### src/rtl/vga_pattern_gen.sv
// rtl/vga_pattern_gen.sv - two-stage VGA test-pattern colour pipeline (optional border: VGA_PATTERN_BORDER_EN)
module vga_pattern_gen #(
    parameter int BOX_SIZE   = 32,
    parameter int STEP       = 2,
    parameter int CHECK_LOG2 = 4
) (
    input  logic       clk,
    input  logic       rst,
    input  logic       hs_in,
    input  logic       vs_in,
    input  logic       draw,
    input  logic [9:0] x,
    input  logic [9:0] y,
    input  logic [1:0] mode,
    output logic [7:0] rgb,
    output logic       hs_out,
    output logic       vs_out,
    output logic [7:0] frame_cnt
);

    localparam logic [9:0]  LX     = 10'(640 - BOX_SIZE);
    localparam logic [9:0]  LY     = 10'(480 - BOX_SIZE);
    localparam logic [10:0] STEP_W = 11'(STEP);
    localparam logic [10:0] BOX_W  = 11'(BOX_SIZE);

    // Frame-rate state: active pattern, box position and direction (1 = moving towards 0)
    logic [1:0] active_mode;
    logic [9:0] box_x, box_y;
    logic       dir_x, dir_y;

    // Stage 1 registers
    logic       s1_draw, s1_hs, s1_vs;
    logic [7:0] s1_x;
    logic [2:0] s1_bar;
    logic       s1_hit, s1_chk;
`ifdef VGA_PATTERN_BORDER_EN
    logic       s1_border;
    logic       border_c;
`endif

    logic       frame_tick;
    logic [2:0] bar_c;
    logic       hit_c, chk_c;
    logic [10:0] next_x, next_y;
    logic [7:0] colour;

    // One axis of box motion; returns {new_dir, new_pos}. Compare before subtract so no underflow.
    function automatic logic [10:0] step_axis(input logic [9:0] pos, input logic dir_neg,
                                              input logic [9:0] limit);
        logic [10:0] sum;
        sum = {1'b0, pos} + STEP_W;
        if (!dir_neg) begin
            if (sum >= {1'b0, limit}) return {1'b1, limit};
            else                      return {1'b0, sum[9:0]};
        end else begin
            if (pos <= STEP_W[9:0])   return {1'b0, 10'd0};
            else                      return {1'b1, pos - STEP_W[9:0]};
        end
    endfunction

    // Colour-bar palette, left to right
    function automatic logic [7:0] bar_colour(input logic [2:0] bar);
        case (bar)
            3'd0:    return 8'hFF;
            3'd1:    return 8'hFC;
            3'd2:    return 8'h1F;
            3'd3:    return 8'h1C;
            3'd4:    return 8'hE3;
            3'd5:    return 8'hE0;
            3'd6:    return 8'h03;
            default: return 8'h00;
        endcase
    endfunction

    assign frame_tick = (x == 10'd0) && (y == 10'd480);
    assign next_x     = step_axis(box_x, dir_x, LX);
    assign next_y     = step_axis(box_y, dir_y, LY);

    // Stage-1 pattern decode from the raw counters
    always_comb begin
        bar_c = 3'd7;
        if      (x < 10'd80)  bar_c = 3'd0;
        else if (x < 10'd160) bar_c = 3'd1;
        else if (x < 10'd240) bar_c = 3'd2;
        else if (x < 10'd320) bar_c = 3'd3;
        else if (x < 10'd400) bar_c = 3'd4;
        else if (x < 10'd480) bar_c = 3'd5;
        else if (x < 10'd560) bar_c = 3'd6;
        hit_c = ({1'b0, x} >= {1'b0, box_x}) && ({1'b0, x} < ({1'b0, box_x} + BOX_W)) &&
                ({1'b0, y} >= {1'b0, box_y}) && ({1'b0, y} < ({1'b0, box_y} + BOX_W));
        chk_c = x[CHECK_LOG2] ^ y[CHECK_LOG2];
`ifdef VGA_PATTERN_BORDER_EN
        border_c = (x == 10'd0) || (x == 10'd639) || (y == 10'd0) || (y == 10'd479);
`endif
    end

    // Per-frame state updates on the first blanking line
    always_ff @(posedge clk) begin
        if (rst) begin
            frame_cnt   <= 8'd0;
            active_mode <= 2'd0;
            box_x       <= 10'd0;
            box_y       <= 10'd0;
            dir_x       <= 1'b0;
            dir_y       <= 1'b0;
        end else if (frame_tick) begin
            frame_cnt   <= frame_cnt + 8'd1;
            active_mode <= mode;
            {dir_x, box_x} <= next_x;
            {dir_y, box_y} <= next_y;
        end
    end

    // Stage 1: register syncs, draw flag and decoded pattern bits
    always_ff @(posedge clk) begin
        if (rst) begin
            s1_draw <= 1'b0;
            s1_hs   <= 1'b1;
            s1_vs   <= 1'b1;
            s1_x    <= 8'd0;
            s1_bar  <= 3'd0;
            s1_hit  <= 1'b0;
            s1_chk  <= 1'b0;
`ifdef VGA_PATTERN_BORDER_EN
            s1_border <= 1'b0;
`endif
        end else begin
            s1_draw <= draw;
            s1_hs   <= hs_in;
            s1_vs   <= vs_in;
            s1_x    <= x[7:0];
            s1_bar  <= bar_c;
            s1_hit  <= hit_c;
            s1_chk  <= chk_c;
`ifdef VGA_PATTERN_BORDER_EN
            s1_border <= border_c;
`endif
        end
    end

    // Stage-2 colour select with blanking last so it always wins
    always_comb begin
        colour = 8'h00;
        case (active_mode)
            2'd0:    colour = bar_colour(s1_bar);
            2'd1:    colour = s1_chk ? 8'hFF : 8'h00;
            2'd2:    colour = s1_hit ? 8'hE0 : 8'h03;
            default: colour = s1_x + frame_cnt;
        endcase
`ifdef VGA_PATTERN_BORDER_EN
        if (s1_border) colour = 8'hFF;
`endif
        if (!s1_draw) colour = 8'h00;
    end

    // Stage 2: registered colour and syncs
    always_ff @(posedge clk) begin
        if (rst) begin
            rgb    <= 8'h00;
            hs_out <= 1'b1;
            vs_out <= 1'b1;
        end else begin
            rgb    <= colour;
            hs_out <= s1_hs;
            vs_out <= s1_vs;
        end
    end

endmodule

### config.mk
export PLATFORM = asap7
export DESIGN_NAME = vga_pattern_gen
export DESIGN_NICKNAME = d
export VERILOG_FILES = /design/src/rtl/vga_pattern_gen.sv
export SDC_FILE = /design/constraint.sdc
export NUM_CORES = 1
export LEC_CHECK = 0
export BUFFER_PORTS_ARGS = -buffer_cell BUFx2_ASAP7_75t_R
export CAP_MARGIN = 20
export CORE_MARGIN = 1.2
export CORE_UTILIZATION = 54
export CORNER = BC
export DETAILED_ROUTE_END_ITERATION = 12
export PLACE_DENSITY_LB_ADDON = 0.1
export SYNTH_ARGS = -nofsm -noshare
export SYNTH_HDL_FRONTEND = slang
export SYNTH_SLANG_ARGS = --single-unit
export TNS_END_PERCENT = 10
### constraint.sdc
# times in ps, capacitances in fF
create_clock -name clk -period 240 [get_ports clk]
set_clock_uncertainty 10 [all_clocks]
set_input_delay 24 -clock clk [delete_from_list [all_inputs] [get_ports clk]]
set_output_delay 24 -clock clk [all_outputs]
set_load 10 [all_outputs]
## Yosys cells after proc, flatten, opt, wreduce, memory -nomap -nowiden

Index checks and enable logic that the tools add are counted.

| word-level totals | value |
|---|---|
| bits in registers | 58 |
| memory bits (writable) | 0 |
| logic and storage cells | 79 |
| memory bits (read-only) | 0 |
| memories | 0 |
| bits in latches | 0 |
| bits of input ports | 27 |

| operators by class | value |
|---|---|
| magnitude comparators | 15 |
| div/mod/pow operators | 0 |
| equal/unequal tests | 9 |
| shift-type cells | 0 |
| muxes and demuxes | 16 |
| add/subtract/negate cells | 8 |
| reductions and logical operators | 11 |
| multiply operators | 0 |
| bitwise operators | 2 |

Operator list:

| cell | count |
|---|---|
| $mux W11 | 6 |
| $pmux W8 S7 | 1 |
| $lt A10 B9 Y1 const B | 3 |
| $pmux W8 S3 | 1 |
| $add A10 B2 Y11 const B | 2 |
| $add A10 B6 Y11 const B | 2 |
| $lt A10 B11 Y1 | 2 |
| $ge A10 B10 Y1 | 2 |
| $le A10 B2 Y1 const B | 2 |
| $lt A10 B8 Y1 const B | 2 |
| $sub A10 B2 Y10 const B | 2 |
| $mux W8 | 2 |
| $ge A11 B10 Y1 const B | 1 |
| $ge A11 B9 Y1 const B | 1 |
| $eq A10 B9 Y1 const B | 1 |
| $logic_not A10 Y1 | 1 |
| $lt A10 B10 Y1 const B | 1 |
| $lt A10 B7 Y1 const B | 1 |
| $eq A3 B3 Y1 const B | 3 |
| $add A8 B1 Y8 const B | 1 |
| $add A8 B8 Y8 | 1 |
| $mux W2 | 4 |
| $eq A3 B2 Y1 const B | 2 |
| $reduce_or A5 Y1 | 1 |
| other kinds (11) | 16 |

## Longest topological paths before layout

Gate-level depths: netlist of the first run.

| logic depth | value |
|---|---|
| depth in word-level cells | 7 |
| depth in mapped cells | 12 |

## Worst setup path after synthesis of the first run

OpenSTA, ideal clock, no wires.

| timing path | value |
|---|---|
| kind | reg-to-reg |
| start point | register frame_cnt[1] |
| end point | register rgb[6] |
| arrival time | 264.7 ps |
| buffers on the path | 0 |
| slack | -49.8 ps |
| stages on the path, launching flop included | 12 |
| data required time | 214.9 ps |
| library setup time | 15.1 ps |
| clock period less this slack | 289.8 ps |
| path through | DFFHQNx1 -> INVx1 -> FAx1 -> INVx1 -> FAx1 -> INVx1 -> FAx1 -> MAJx2 -> MAJx2 -> XNOR2x2 -> AO21x1 -> AND2x2 |

| between the ends | value |
|---|---|
| cells in the longest elaborated chain, start to end | 2 |

Ends and longest elaborated chain:

| what | line | RTL |
|---|---|---|
| start, declared | 18 | `output logic [7:0] frame_cnt` |
| start signal, assigned | 107 | `frame_cnt <= frame_cnt + 8'd1;` |
| $add A8 B8 Y8 | 148 | `default: colour = s1_x + frame_cnt;` |
| $pmux W8 S3 | 144 | `case (active_mode)` |
| end signal, assigned | 163 | `rgb <= colour;` |
| end, declared | 15 | `output logic [7:0] rgb,` |

Every way passes these cells.
A chain may end at the register's enable or synchronous reset.

## Final worst setup path of the first run

| timing path | value |
|---|---|
| start point | register frame_cnt[0] |
| end point | register rgb[6] |

The elaborated chain is that of the path after synthesis.

==> results.ini, run 1 <==
[status]
outcome = finished with violations
violations = negative setup slack

[global_route]
track_usage_pct = 9.23
grt_overflow = 0
grt_pass1_wl_um = 2010
first_global_vias = 4314
grt_max_degree = 17

[clocking]
clock_latency_ps = 45
clock_sinks = 56
cts_buffers = 5
cts_tree = done
cts.reportedPaths.clkPinSlew_ps = 37
post_cts_resize_count = 0
clockRootBuffer = BUFx2
cts_max_level = 2
clk_path_buf_depth = 2

[timing]
period_minus_slack_ps = 253
timing.final.crit_share_pct = 105
fin_setup_tns_ps = -18.0
fin_ws_ps = -13.0
rsz0062_at_grt = true
slew_headroom_pct = 77.7
clock.fmax_mhz = 3950
worst_slew_pin_slew_ps = 71.4
drv_slew = 0
hold_violations = 0
setup_violations = 2

[worst_setup_path]
crit_fanout = 2
required_ps = 267
worstSetupPathType = flop to flop
cp.arrival_ps = 280
end_kind = flop
start_kind = flop

[detailed_routing]
wire_per_inst_um = 1.92
dr.pass1.iters = 4
wl_um = 1260
final_antenna_net_count = 0
via_per_inst = 7.16
num_vias = 4676
drc = 0
drt_iter0_drc = 122

[cells_and_area]
n_antenna_cell = 0
area_delta_synth_final_pct = 15.3
fin_cells = 653
fin_nets = 606
drive_above_1_share_pct = 46.4
fillers = 589

[place]
portBuffers = 44
dp_hpwl_um = 976
gp_congestion = 0.614
dpl.cell_count = 622

[yosys]
synth_area_leaders = DFFHQNx1 27%, AND2x2 5.4%, AO21x1 5.3%, OA211x2 5.3%, XNOR2x2 4.6%
synth_ff_type = DFFHQNx1
netlist.area_leader.share_pct = 27.4
synth.avg_cell_area_um2 = 0.121
yosysMostFrequentCell = DFFHQNx1
synth_commonest_cells = 56 x DFFHQNx1, 52 x INVx1, 37 x AND2x2, 37 x BUFx2, 36 x AO21x1
synthArstFlopShare_pct = 0
ys_seq_area_share_pct = 27.4
synth_area_leader_cell = DFFHQNx1
yosysUniqueCellTypes = 37
synth_nets = 524
synth_seq_cells = 56
yosysWarnings = 1
synth_cells = 494
syn_area_um2 = 59.6

[floorplanning]
coreArea_um2 = 107
initial_utilization_pct = 55.7
die_w_um = 12.9
dieHeight_um = 12.9
rows = 38
die_area_um2 = 167
io_pins = 45

[pwr]
ir_drop_mv = 4.98
p_int_w = 0.000487
p_sw_w = 0.000181
swShare_pct = 27.1
power.share.combinational_pct = 18.8
sequentialPowerShare_pct = 54.3
cellPowerDensity_mw_per_mm2 = 9710
power_w = 0.000668
p_leak_nw = 48.3
clkPwrFrac_pct = 26.9

[job]
cap_violations = 0

[min_path]
hold_class = input port to flop

## final timing paths
| kind | start | to | slack [ps] | cells past startpoint |
|---|---|---|---|---|
| setup / recovery | frame_cnt[0] | rgb[6] | -13 | 11 |
| hold / removal | x[7] | s1_x[7] | 2 | 3 |
| setup reg to reg | frame_cnt[0] | rgb[6] | -13 | 11 |
| hold reg to reg | s1_hs | hs_out | 22 | 1 |
## cells by family (layout without fill, tap and decap cells)
kind of cell             count (synthesis)  in the layout  share of synthesized area [%]
buffers and inverters                   93            176                           9.03
AO/OA/AOI/OAI                          141            141                           27.5
AND/OR/NAND/NOR                        161            161                           24.8
XOR/XNOR                                28             28                           7.53
adder cells (fa/ha/maj)                 15             15                           3.67
flip-flops                              56             56                           27.4
## placed cells by master, fill, tap and decap left out, drive strengths merged
master,synthesis,layout
NOR2,19,19
AO32,6,6
OA31,1,1
OAI21,16,16
AO22,7,7
AOI211,8,8
DFFHQN,56,56
INV,52,53
OA222,1,1
OR4,11,11
AOI21,12,12
NOR3,2,2
AOI22,1,1
MAJ,12,12
AND2,38,38
FA,3,3
OR5,4,4
OA211,27,27
AO222,1,1
AND5,2,2
OR3,27,27
XNOR2,17,17
NAND2,18,18
AO31,1,1
XOR2,11,11
AND3,13,13
AO221,10,10
OR2,17,17
OA21,14,14
BUF,41,123
AND4,10,10
AO21,36,36
## power by group through the flow
stage,sequential [W],combinational (W),clock [W]
3_3_place_gp,0.000376,0.000116,0
5_1_grt,0.000363,0.000131,0.000190
2_1_floorplan,0.000375,0.0000910,0
4_1_cts,0.000363,0.000125,0.000183
3_5_place_dp,0.000376,0.000117,0
6_report,0.000363,0.000125,0.000180
## per-layer routing
metal | track usage [%] | up-vias | routed length, um
M7 | 0 | - | 0
M6 | 0 | 0 | 0
M1 | - | 1884 | -
M5 | 2.64 | 0 | 40
M4 | 1.99 | 37 | 117
M3 | 19.8 | 254 | 641
M2 | 20.3 | 2501 | 457
## timing repair
item	CTS	global route
setup buffers	1	0
endpoints found under the setup margin	1	3
endpoints found under the hold margin	15	1
pin swaps	1	3
hold buffers	21	1
## registers in the layout (all words and copies together), names as in the netlist
name / cells
s1_vs: 1
rgb: 8
active_mode: 2
hs_out: 1
s1_draw: 1
frame_cnt: 8
s1_hit: 1
box_x: 9
s1_chk: 1
s1_bar: 3
box_y: 9
vs_out: 1
s1_hs: 1
dir_y: 1
s1_x: 8
dir_x: 1
## final cells by class
| class | count | area [um2] | area share, % |
|---|---|---|---|
| Multi-Input combinational cell | 345 | 37.9 | 55.1 |
| Sequential cell | 56 | 16.3 | 23.8 |
| Timing Repair Buffer | 116 | 9.24 | 13.4 |
| Inverter | 52 | 2.32 | 3.37 |
| Tap cell | 76 | 2.22 | 3.22 |
| Clock buffer | 7 | 0.671 | 0.976 |
| Clock inverter | 1 | 0.0729 | 0.106 |
## critical path, cell delays in order, from the launching register on
cell	delay, ps
DFFHQNx1	46
NOR2x1	14
FAx1	17
INVx1	12
FAx1	21
INVx1	13
FAx1	25
MAJx2	23
MAJx2	17
XNOR2x2	20
AO21x1	13
AND2x2	14
## per-stage QoR
stage | utilization, % | worst slack, ps | area [um2] | hold slack, ps
3_5_place_dp | 62.0 | -14.6 | 66.3 | 20.6
5_1_grt | 64.3 | -21.7 | 68.7 | 0.220
2_1_floorplan | - | -25.5 | 59.6 | 16.2
6_report | 64.3 | -13.0 | 68.7 | 1.64
3_3_place_gp | 62.0 | -10.2 | 66.3 | 20.5
4_1_cts | 64.2 | -14.8 | 68.7 | 0.551
(Power assumes the default switching activity.)
==> inputs of run 2 (changes only) <==
Settings changed: RECOVER_POWER from default to 25.
==> results.ini, run 2 (synthesis results as in run 1) <==
[status]
outcome = finished with violations
violations = negative setup slack

[pwr]
p_leak_nw = 48.2  ; -0.14%
ir_drop_mv = 4.95  ; -0.60%
clkPwrFrac_pct = 26.9  ; about the same
power.share.combinational_pct = 18.7  ; about the same
p_int_w = 0.000486  ; about the same
sequentialPowerShare_pct = 54.4  ; about the same
cellPowerDensity_mw_per_mm2 = 9710  ; about the same
swShare_pct = 27.1  ; -0.034 points
p_sw_w = 0.000180  ; -0.26%

[floorplanning]
die_area_um2 = 167  ; unchanged
dieHeight_um = 12.9  ; unchanged
coreArea_um2 = 107  ; unchanged
die_w_um = 12.9  ; unchanged
initial_utilization_pct = 55.7  ; unchanged
io_pins = 45  ; unchanged
rows = 38  ; unchanged

[global_route]
grt_overflow = 0  ; unchanged
first_global_vias = 4314  ; unchanged
track_usage_pct = 9.23  ; unchanged
grt_max_degree = 17  ; unchanged
grt_pass1_wl_um = 2010  ; unchanged

[timing]
timing.final.crit_share_pct = 106  ; +0.17 points
rsz0062_at_grt = true
fin_ws_ps = -13.4  ; -0.410 ps
worst_slew_pin_slew_ps = 70.0  ; -1.50 ps
drv_slew = 0  ; unchanged
clock.fmax_mhz = 3950  ; -0.16%
slew_headroom_pct = 78.1  ; +0.47 points
holdWs_ps = 2.44  ; +0.796 ps
hold_violations = 0  ; unchanged
period_minus_slack_ps = 253  ; +0.410 ps
setup_violations = 2  ; unchanged

[clocking]
clk_path_buf_depth = 2  ; unchanged
cts_tree = done
clock_sinks = 56  ; unchanged
clockRootBuffer = BUFx2
cts_buffers = 5  ; unchanged
clock_latency_ps = 45  ; about the same
cts.reportedPaths.clkPinSlew_ps = 36  ; about the same
cts_max_level = 2  ; unchanged

[place]
dp_hpwl_um = 976  ; unchanged
place_ws_ps = -14.6  ; unchanged
portBuffers = 44  ; unchanged
gp_congestion = 0.614  ; unchanged
placed_cell_area_um2 = 66.3  ; unchanged

[cells_and_area]
fillers = 592  ; +0.51%
n_antenna_cell = 0  ; unchanged
fin_nets = 606  ; unchanged
area_delta_synth_final_pct = 15.3  ; about the same
most-common-layout-cells = 75 x BUFx2, 56 x DFFHQNx1, 50 x INVx1
final_area_um2 = 68.7  ; about the same
top_regs = box_x (9), box_y (9)
multi_input_area_um2 = 37.9  ; unchanged
final_common_cell = BUFx2
seqCellArea_um2 = 16.3  ; unchanged
drive_above_1_share_pct = 46.4  ; unchanged
postLayoutCoreUtil_pct = 64.2  ; about the same

[detailed_routing]
via_per_inst = 7.18  ; +0.24%
num_vias = 4687  ; +0.24%
drt_iter0_drc = 123  ; +0.82%
final_antenna_net_count = 0  ; unchanged
drc = 0  ; unchanged
wire_per_inst_um = 1.92  ; -0.32%
dr.pass1.iters = 4  ; unchanged
wl_um = 1250  ; -0.32%

[worst_setup_path]
worstSetupPathType = flop to flop
end_kind = flop
cp.arrival_ps = 280  ; about the same
start_kind = flop
required_ps = 266  ; about the same
crit_fanout = 2  ; unchanged
rrSetupSlack_ps = -13  ; about the same

[min_path]
hold_class = input port to flop

[job]
cap_violations = 0  ; unchanged

run 2: cell count changes in the layout (fill, tap and decap cells not counted):
cell   previous run  this run
BUFx2            72        75
BUFx3            49        46
run 2: what timing repair did:
action	4_1_cts	5_1_grt
setup endpoints to repair	1	3
setup buffers	1	0
pin swaps	1	3
endpoints found under the hold margin	15	1
hold buffers	21	1
resized for setup	0	0
run 2: path summary, 6_finish.rpt:
path	start	to	depth (start not counted)
hold reg to reg	s1_hs	hs_out	1
setup reg to reg	frame_cnt[0]	rgb[6]	11
hold / removal	x[7]	s1_x[7]	3
setup / recovery	frame_cnt[0]	rgb[6]	11
run 2: area by class of cell:
cell class / count / area share [%]
inverters: 52 / 3.37
multi-input cells: 345 / 55.2
clock inverters: 1 / 0.106
well taps: 76 / 3.23
flip-flops and latches: 56 / 23.8
repair buffers: 116 / 13.4
clock buffers: 7 / 0.976
run 2: layer usage:
metal / vias to the layer above / global-route usage (%) / wire length [um]
M5: 0 / 2.64 / 40
M1: 1884 / - / -
M4: 35 / 1.99 / 112
M6: 0 / 0 / 0
M3: 249 / 19.8 / 638
M2: 2519 / 20.3 / 461
M7: - / 0 / 0
run 2: metrics by stage:
stage	total power (W)	TNS, ps	cells
6_report	0.000667	-18.3	653
5_1_grt	0.000684	-38.1	653
4_1_cts	0.000670	-22.0	652
3_5_place_dp	0.000493	-15.7	622
3_3_place_gp	0.000492	-10.2	622
2_1_floorplan	0.000466	-31.4	494
run 2: critical path, cell delays in order, from the launching register on:
cell and delay, ps:
DFFHQNx1 46, NOR2x1 14, FAx1 17, INVx1 12, FAx1 21, INVx1 13, FAx1 25, MAJx2 23
MAJx2 17, XNOR2x2 20, AO21x1 13, AND2x2 14
run 2: power by group through the flow:
stage,registers [W],logic [W],clock network (W)
finish,0.000363,0.000125,0.000179
floorplan,0.000375,0.0000910,0
detailed placement,0.000376,0.000117,0
global placement,0.000376,0.000116,0
global route,0.000363,0.000130,0.000190
CTS,0.000363,0.000125,0.000183
==> inputs of run 3 (changes only) <==
Settings changed: CORE_MARGIN 1.2 to default, PLACE_DENSITY from default to 0.82, PLACE_DENSITY_LB_ADDON 0.1 to default.
==> results.ini, run 3 (synthesis results as in run 1) <==
[status]
outcome = finished with violations
violations = negative setup slack

[pwr]
clkPwrFrac_pct = 31.6  ; +4.7 points
sequentialPowerShare_pct = 50.8  ; -3.6 points
swShare_pct = 27.7  ; +0.59 points
power.share.combinational_pct = 17.6  ; -1.1 points
p_sw_w = 0.000198  ; +9.7%
ir_drop_mv = 5.80  ; +17%
p_int_w = 0.000518  ; +6.5%
p_leak_nw = 49.0  ; +1.6%
cellPowerDensity_mw_per_mm2 = 10300  ; +5.9%

[worst_setup_path]
required_ps = 268  ; +2 ps
start_kind = flop
worst-path-stages = 11  ; unchanged
end_kind = flop
critPathBufInv = 2  ; unchanged
worst_path_max_delay_cell = DFFHQNx1
cpPeakStageDelay_ps = 47  ; +2 ps
path_cells = NOR2x1 > FAx1 > INVx1 > FAx1 > INVx1 > FAx1 > MAJx2 > MAJx2 > XNOR2x2 > AO21x1 > AND2x2
reg2regPathDepth = 11  ; unchanged
cp_top_family = adder cells
crit_path_frequent_cell = FAx1
worstSetupPathType = flop to flop
crit_fanout = 2  ; unchanged
cp.arrival_ps = 280  ; about the same

[global_route]
track_usage_pct = 10.0  ; +0.78 points
first_global_vias = 4528  ; +5.0%
grt_overflow = 0  ; unchanged
grt_max_degree = 30  ; +13
grt_pass1_wl_um = 2040  ; +1.2%

[detailed_routing]
dr.pass1.iters = 4  ; unchanged
wl_um = 1240  ; -0.72%
drt_iter0_drc = 124  ; +0.81%
via_per_inst = 7.20  ; +0.32%
num_vias = 4731  ; +0.94%
drc = 0  ; unchanged
wire_per_inst_um = 1.89  ; -1.3%
final_antenna_net_count = 0  ; unchanged

[cells_and_area]
drive_above_1_share_pct = 46.8  ; +0.37 points
fin_nets = 610  ; +0.66%
n_antenna_cell = 0  ; unchanged
most-common-layout-cells = 78 x BUFx2, 56 x DFFHQNx1, 50 x INVx1
fillers = 559  ; -5.6%
final_common_cell = BUFx2
top_regs = box_x (9), box_y (9)
area_delta_synth_final_pct = 16.8

[clocking]
cts_buffers = 5  ; unchanged
clockRootBuffer = BUFx2
cts_max_level = 2  ; unchanged
clk_path_buf_depth = 2  ; unchanged
clock_latency_ps = 47  ; +3 ps
cts_tree = done
clock_sinks = 56  ; unchanged
cts.reportedPaths.clkPinSlew_ps = 44  ; +8 ps
post_cts_resize_count = 0  ; unchanged

[timing]
setup_violations = 2  ; unchanged
fin_setup_tns_ps = -17.7  ; +0.664 ps
fin_ws_ps = -12.0  ; +1.38 ps
hold_violations = 0  ; unchanged
rsz0062_at_grt = true
period_minus_slack_ps = 252  ; -1.38 ps
slew_headroom_pct = 73.8  ; -4.3 points
drv_slew = 0  ; unchanged
timing.final.crit_share_pct = 105  ; -0.57 points
clock.fmax_mhz = 3970  ; +0.55%
worst_slew_pin_slew_ps = 83.7  ; +13.7 ps

[floorplanning]
initial_utilization_pct = 55.5  ; -0.29 points
die_w_um = 12.5  ; -3.1%
dieHeight_um = 12.5  ; -3.1%
die_area_um2 = 156  ; -6.1%
rows = 38  ; unchanged
io_pins = 45  ; unchanged
coreArea_um2 = 107  ; +0.52%

[place]
place_ws_ps = -12.2  ; +2.40 ps
dp_hpwl_um = 969  ; -0.72%
portBuffers = 44  ; unchanged
gp_congestion = 0.569  ; -7.3%

[min_path]
holdPathStages = 3  ; unchanged
hold_class = input port to flop

[job]
cap_violations = 0  ; unchanged

run 3: changes by cell type in the layout (fill, tap and decap cells not counted), sizes merged:
cell	delta
CKINVDC	+1
BUF	+3
run 3: area by class of cell:
class                   instances  area [um2]  share of cell area [%]
flip-flops and latches         56        16.3                    23.5
well taps                      76        2.22                    3.18
inverters                      52        2.32                    3.33
multi-input cells             345        37.9                    54.4
clock inverters                 2       0.437                   0.628
clock buffers                   6       0.802                    1.15
repair buffers                120        9.61                    13.8
run 3: worst min-delay path, delay by kind of cell:
kind	cells	cell delay (ps)
buffers and inverters	2	39
AOI/OAI and AO/OA	1	7
run 3: stage by stage:
stage / hold WS [ps] / total power (W) / cells / util (%) / instance area [um2]
CTS: 1.44 / 0.000716 / 657 / 64.8 / 69.7
detailed placement: 21.1 / 0.000493 / 621 / 61.8 / 66.4
finish: 2.09 / 0.000716 / 657 / 64.8 / 69.6
global route: 1.25 / 0.000732 / 657 / 64.8 / 69.6
floorplan: 16.2 / 0.000466 / 494 / - / 59.6
global placement: 20.5 / 0.000492 / 621 / 61.8 / 66.4
run 3: routing by layer:
metal  routed length [um]  GRT usage, %  part of all wire [%]
M6                      0             0                     0
M2                    420          21.4                    34
M5                     29          2.13                   2.3
M4                    137          2.42                    11
M7                      0             0                     0
M3                    655          22.3                    53
run 3: power by group through the flow:
stage               combinational (W)  clock (W)  sequential (W)
finish                       0.000126   0.000226        0.000364
global route                 0.000131   0.000236        0.000365
global placement             0.000116          0        0.000376
CTS                          0.000127   0.000226        0.000364
detailed placement           0.000117          0        0.000376
floorplan                   0.0000910          0        0.000375
run 3: repair_timing:
action	CTS	global route
endpoints found under the hold margin	15	0
pin swaps	1	0
setup buffers	1	0
endpoints found under the setup margin	3	3
hold buffers	27	0
cloned	0	0
run 3: worst paths after layout:
path,startpoint,slack [ps],to
max,s1_x[0],-12,rgb[6]
min reg2reg,s1_hs,20,hs_out
max reg2reg,s1_x[0],-12,rgb[6]
min,rst,2,box_x[2]
